## config.mk

```make
export PLATFORM = ihp-sg13g2
export DESIGN_NAME = muldiv_sequencer
export DESIGN_NICKNAME = d
export VERILOG_FILES = /design/src/rtl/muldiv_sequencer.sv
export SDC_FILE = /design/constraint.sdc
export NUM_CORES = 2
export LEC_CHECK = 0
export ABC_AREA = 1
export ABC_CLOCK_PERIOD_IN_PS = 5900
export BUFFER_PORTS_ARGS = -buffer_cell sg13g2_buf_2
export CELL_PAD_IN_SITES_DETAIL_PLACEMENT = 0
export CELL_PAD_IN_SITES_GLOBAL_PLACEMENT = 1
export CORE_UTILIZATION = 25
export DETAILED_ROUTE_END_ITERATION = 6
export GPL_TIMING_DRIVEN = 0
export PLACE_DENSITY = 0.53
export SLEW_MARGIN = 10
export SYNTH_ARGS = -nofsm -noshare
export SYNTH_HDL_FRONTEND = slang
export SYNTH_SLANG_ARGS = --single-unit
```

## constraint.sdc

```tcl
create_clock -name clk -period 5.9 [get_ports clk]
set_input_delay 1.18 -clock clk [delete_from_list [all_inputs] [get_ports clk]]
set_output_delay 1.18 -clock clk [all_outputs]
set_load 0.02 [all_outputs]
```

## src/rtl/muldiv_sequencer.sv

```systemverilog
// Multi-cycle RV32M sequencer: single-cycle multiply, 32-step restoring divide, sign fixup.
// Latency: mul 2 cycles, divide 34 cycles, div-by-zero/overflow 1 cycle; stall holds the pipeline until DONE.
module muldiv_sequencer (
    input  logic        clk,
    input  logic        rst,
    input  logic        start,
    input  logic [2:0]  op,
    input  logic [31:0] a,
    input  logic [31:0] b,
    input  logic        flush,
    output logic        stall,
    output logic        busy,
    output logic        done,
    output logic [31:0] result
);

    typedef enum logic [2:0] {IDLE, MUL, DIV, FIX, DONE} state_t;

    state_t      state, state_nxt;
    logic [31:0] a_r, b_r, quo, rem;
    logic [1:0]  op_r;
    logic [4:0]  cnt;
    logic        neg_q, neg_r;

    logic        launch, load_res;
    logic [31:0] res_nxt;

    // Launch-time decode of the incoming operands
    logic        sdiv, a_neg, b_neg, div_zero, div_ovf;
    logic [31:0] a_mag, b_mag, special_res;

    assign launch   = (state == IDLE) && start && !flush;
    assign sdiv     = ~op[1];
    assign a_neg    = sdiv & a[31];
    assign b_neg    = sdiv & b[31];
    assign a_mag    = a_neg ? -a : a;
    assign b_mag    = b_neg ? -b : b;
    assign div_zero = (b == 32'd0);
    assign div_ovf  = sdiv && (a == 32'h8000_0000) && (b == 32'hFFFF_FFFF);
    assign special_res = div_zero ? (op[2] ? a : 32'hFFFF_FFFF)
                                  : (op[2] ? 32'd0 : 32'h8000_0000);

    // Multiply: 33-bit operands, sign bit chosen by op, product taken mod 2^64
    logic        a_sx, b_sx;
    logic [63:0] prod;
    logic [31:0] mul_res;

    assign a_sx    = ((op_r == 2'b01) || (op_r == 2'b10)) & a_r[31];
    assign b_sx    = (op_r == 2'b01) & b_r[31];
    assign prod    = $signed({{31{a_sx}}, a_sx, a_r}) * $signed({{31{b_sx}}, b_sx, b_r});
    assign mul_res = (op_r == 2'b00) ? prod[31:0] : prod[63:32];

    // One restoring divide step; remainder stays below the divisor so 32 bits suffice
    logic [32:0] rem_sh;
    logic        fits;
    logic [31:0] rem_sub, fix_res;

    assign rem_sh  = {rem, quo[31]};
    assign fits    = rem_sh >= {1'b0, b_r};
    assign rem_sub = rem_sh[31:0] - b_r;
    assign fix_res = op_r[1] ? (neg_r ? -rem : rem) : (neg_q ? -quo : quo);

    assign busy = (state != IDLE);
    assign done = (state == DONE);

    always_comb begin
        state_nxt = state;
        load_res  = 1'b0;
        res_nxt   = result;
        stall     = 1'b0;
        case (state)
            IDLE: begin
                if (launch) begin
                    stall = 1'b1;
                    if (!op[0]) begin
                        state_nxt = MUL;
                    end else if (div_zero || div_ovf) begin
                        state_nxt = DONE;
                        load_res  = 1'b1;
                        res_nxt   = special_res;
                    end else begin
                        state_nxt = DIV;
                    end
                end
            end
            MUL: begin
                stall     = 1'b1;
                state_nxt = DONE;
                load_res  = 1'b1;
                res_nxt   = mul_res;
            end
            DIV: begin
                stall = 1'b1;
                if (cnt == 5'd0) state_nxt = FIX;
            end
            FIX: begin
                stall     = 1'b1;
                state_nxt = DONE;
                load_res  = 1'b1;
                res_nxt   = fix_res;
            end
            DONE:    state_nxt = IDLE;
            default: state_nxt = IDLE;
        endcase
        if (flush) begin
            state_nxt = IDLE;
            load_res  = 1'b0;
        end
    end

    always_ff @(posedge clk) begin
        if (rst) begin
            state  <= IDLE;
            cnt    <= 5'd0;
            result <= 32'd0;
            a_r    <= 32'd0;
            b_r    <= 32'd0;
            quo    <= 32'd0;
            rem    <= 32'd0;
            op_r   <= 2'd0;
            neg_q  <= 1'b0;
            neg_r  <= 1'b0;
        end else begin
            state <= state_nxt;
            if (load_res) result <= res_nxt;
            if (launch) begin
                a_r   <= a;
                b_r   <= op[0] ? b_mag : b;
                quo   <= a_mag;
                rem   <= 32'd0;
                op_r  <= op[2:1];
                neg_q <= a_neg ^ b_neg;
                neg_r <= a_neg;
                cnt   <= op[0] ? 5'd31 : 5'd0;
            end else if (state == DIV) begin
                if (cnt != 5'd0) cnt <= cnt - 5'd1;
                rem <= fits ? rem_sub : rem_sh[31:0];
                quo <= {quo[30:0], fits};
            end
        end
    end

endmodule

```

==> results.md <==
* PwrDens at 66.2 nW/um^2
* Period minus WS final at 5.95 ns
* Arr. time, crit path at 6.16 ns
* Final ANT Viol Nets at 0
* Clk buf depth at 3
* CP Max Fanout at 8
* CTS tree: built
* Final Hold Vio Count at 0
* Final core occ at 0.297
* Final net count at 11,500
* Setup violations, final at 3
* Initial Util at 0.251
* LEAKAGE at 18,600 nW
* Area after DPL at 108,000 sq um
* Critical Path Sink Type: register
* Gate Count Post-Synth at 9,933
* Slew Limit Fails at 0
* CP peak stage delay at 0.20 ns
* FP Rows at 170
* Total Power at 8.13 mW
* Total grt overflow at 0
* Number of synthesized register bits at 172
* Post-synth cell types at 35
* Normalized max-slew margin at 0.646
* Area leader, netlist: xor2_1
* Iter 0 DRT Violations at 3,787
* Slowest CP cell: buf_2
* Pre-antenna DRT Iters at 5
* Die H at 679 um
* WS Path Type: reg -> reg
* Max-fanout violation count at 1
* Max-cap violations at 0
* Final WL at 374,000 um
* Drt drc at 0
* Status: finished with violations
* DR vias at 66,800
* Full die area at 461,000 sq um
* Die X at 679 um
* H-tree levels at 5
* Worst-path clk slew at 0.03 ns
* Fmax at 168 MHz
* Main synth FF type: dfrbpq_1
* Fin crit share at 1.01
* RSZ-0062 raised after global routing: yes
* Fin Hold WS at 0.312 ns
* Synth warnings at 1
* Post-route cell area at 123,000 sq um
* Hold WC Path Type: reg -> reg
* Most used cell, CP: xor2_1
* Fin Setup TNS at -0.110 ns
* GRT Overall Usage at 0.100
* Top post-synthesis cells by area: xor2_1 18%, nand2_1 13%, xnor2_1 12%
* Area share of the largest cell type after synthesis at 0.184
* Initial antenna violation count at 18
* Final Wtd Congestion at 0.527
* Slew @ Worst Pin at 0.888 ns
* Synthesized area at 104,000 sq um
* Wire per inst at 32.6 um
* FF-to-FF path depth at 42
* Worst-skew pair later-pin latency at 0.34 ns
* Layout area overhead at 18.6%
* Critical path startpoint category: register
* Largest net degree at the start of global routing at 17
* First-pass GRT wire length at 515,000 um
* Critical path data required time at 6.10 ns
* Root Driver: buf_16
* Failing checks: fanout limit, setup timing
* Taps Inserted at 0
* Worst hold path cell count at 2
* Post-DP HPWL at 325,000 um
* Sequential element share of the synthesized area at 0.0813
* Share of cells above drive strength 1 at 0.117
* Filler instances at 29,400
* IO buf count at 73
* Post-route worst setup slack at -0.0539 ns
* Drt via density at 5.81
* Clock Sinks at 172
* Num ports at 106
* Post-synthesis average cell area at 10.4 sq um
* Num CTS Buffers at 49
* Peak VDD IR at 5.42 mV
* Clock Skews at 0.0484 ns
* Core area at 414,000 sq um
* Vias in the first global route at 63,200
-- where the power goes --
group / internal, mW / switching [mW] / total, mW
clock: 1.21 / 0.558 / 1.79
combinational: 1.91 / 2.76 / 4.68
sequential: 1.65 / 0.0204 / 1.67
-- cell families (layout without fill, tap and decap cells) --
family | Yosys count | after routing | synth area share
AND/OR/NAND/NOR | 4081 | 4081 | 0.317
buffers and inverters | 1662 | 3043 | 0.121
flip-flops | 172 | 172 | 0.0813
AO/OA/AOI/OAI | 1824 | 1824 | 0.174
XOR/XNOR | 2192 | 2192 | 0.307
multiplexers | 1 | 1 | 0.000175
other | 1 | 179 | 0.0000700
-- critical path: cells and delay by family, from the launching register on --
family                 cells  cell delay [ns]
buffers and inverters     15             1.74
XOR/XNOR                  13             2.23
AND/OR/NAND/NOR            8             0.92
flip-flops                 1             0.18
AO/OA/AOI/OAI              6             0.81
-- Yosys cell counts, drive strengths merged, types with 41 or more instances --
| master | instances |
|---|---|
| nor2b | 189 |
| nand2b | 309 |
| inv | 1064 |
| nand2 | 1971 |
| nor3 | 41 |
| a21o | 287 |
| o21ai | 542 |
| dfrbpq | 172 |
| buf | 598 |
| nand3 | 398 |
| a21oi | 841 |
| nor2 | 763 |
| xnor2 | 881 |
| a22oi | 134 |
| xor2 | 1311 |
| and2 | 349 |
-- metal layers --
metal | part of all wire | vias to the layer above | global-route usage | wire length, um
Metal1 | - | 34000 | - | -
Metal2 | 0.50 | 30900 | 0.231 | 186000
Metal3 | 0.45 | 1857 | 0.168 | 169000
Metal4 | 0.051 | 46 | 0.00708 | 19100
Metal5 | 0.0017 | - | 0.000291 | 651
-- sequential cells by signal, indices dropped and copies added, names as in the netlist --
register / flops
b_r: 32
op_r: 2
rem: 32
state: 3
cnt: 5
quo: 32
neg_q: 1
result: 32
neg_r: 1
a_r: 32
-- path summary, 6_finish.rpt --
check	start	to	slack, ns
min	cnt[2]	cnt[2]	0.31
max reg2reg	b_r[21]	result[30]	-0.05
min reg2reg	cnt[2]	cnt[2]	0.31
max	b_r[21]	result[30]	-0.05
-- timing repair --
action,4_1_cts,5_1_grt
resized for setup,627,456
pin swaps,354,470
gates cloned,0,0
setup buffers,562,402
setup endpoints to repair,63,63
hold buffers,0,0
-- final cells by class --
cell class | instances | area, sq um | share of cell area
Multi-Input combinational cell | 8098 | 83900 | 0.682
Timing Repair Buffer | 1329 | 12900 | 0.105
Sequential cell | 172 | 8450 | 0.0688
Buffer | 589 | 7990 | 0.0650
Inverter | 1064 | 6110 | 0.0497
Clock buffer | 49 | 2220 | 0.0181
Tie cell | 172 | 1250 | 0.0102
Clock inverter | 12 | 65.3 | 0.000531
Antenna cell | 7 | 38.1 | 0.000310
-- placed cells by master, fill, tap and decap left out, drive strengths merged --
cell / Yosys / layout
nand3b: 19 / 19
dfrbpq: 172 / 172
xor2: 1311 / 1311
buf: 598 / 1967
and2: 349 / 349
antennanp: 0 / 7
o21ai: 542 / 542
nor4: 3 / 3
mux2: 1 / 1
a221oi: 20 / 20
inv: 1064 / 1076
a21oi: 841 / 841
xnor2: 881 / 881
nor2: 763 / 763
a22oi: 134 / 134
nor2b: 189 / 189
nand2: 1971 / 1971
nand2b: 309 / 309
tiehi: 1 / 172
a21o: 287 / 287
nand4: 17 / 17
or2: 18 / 18
nand3: 398 / 398
nor3: 41 / 41
and3: 4 / 4
-- through the flow --
step,setup slack [ns],std cells
floorplan,1.26,10100
global placement,-0.751,10200
detailed placement,-1.88,10500
CTS,-0.0383,11100
global route,-0.556,11500
finish,-0.0539,11500
Power figures use the tool's default switching activity.
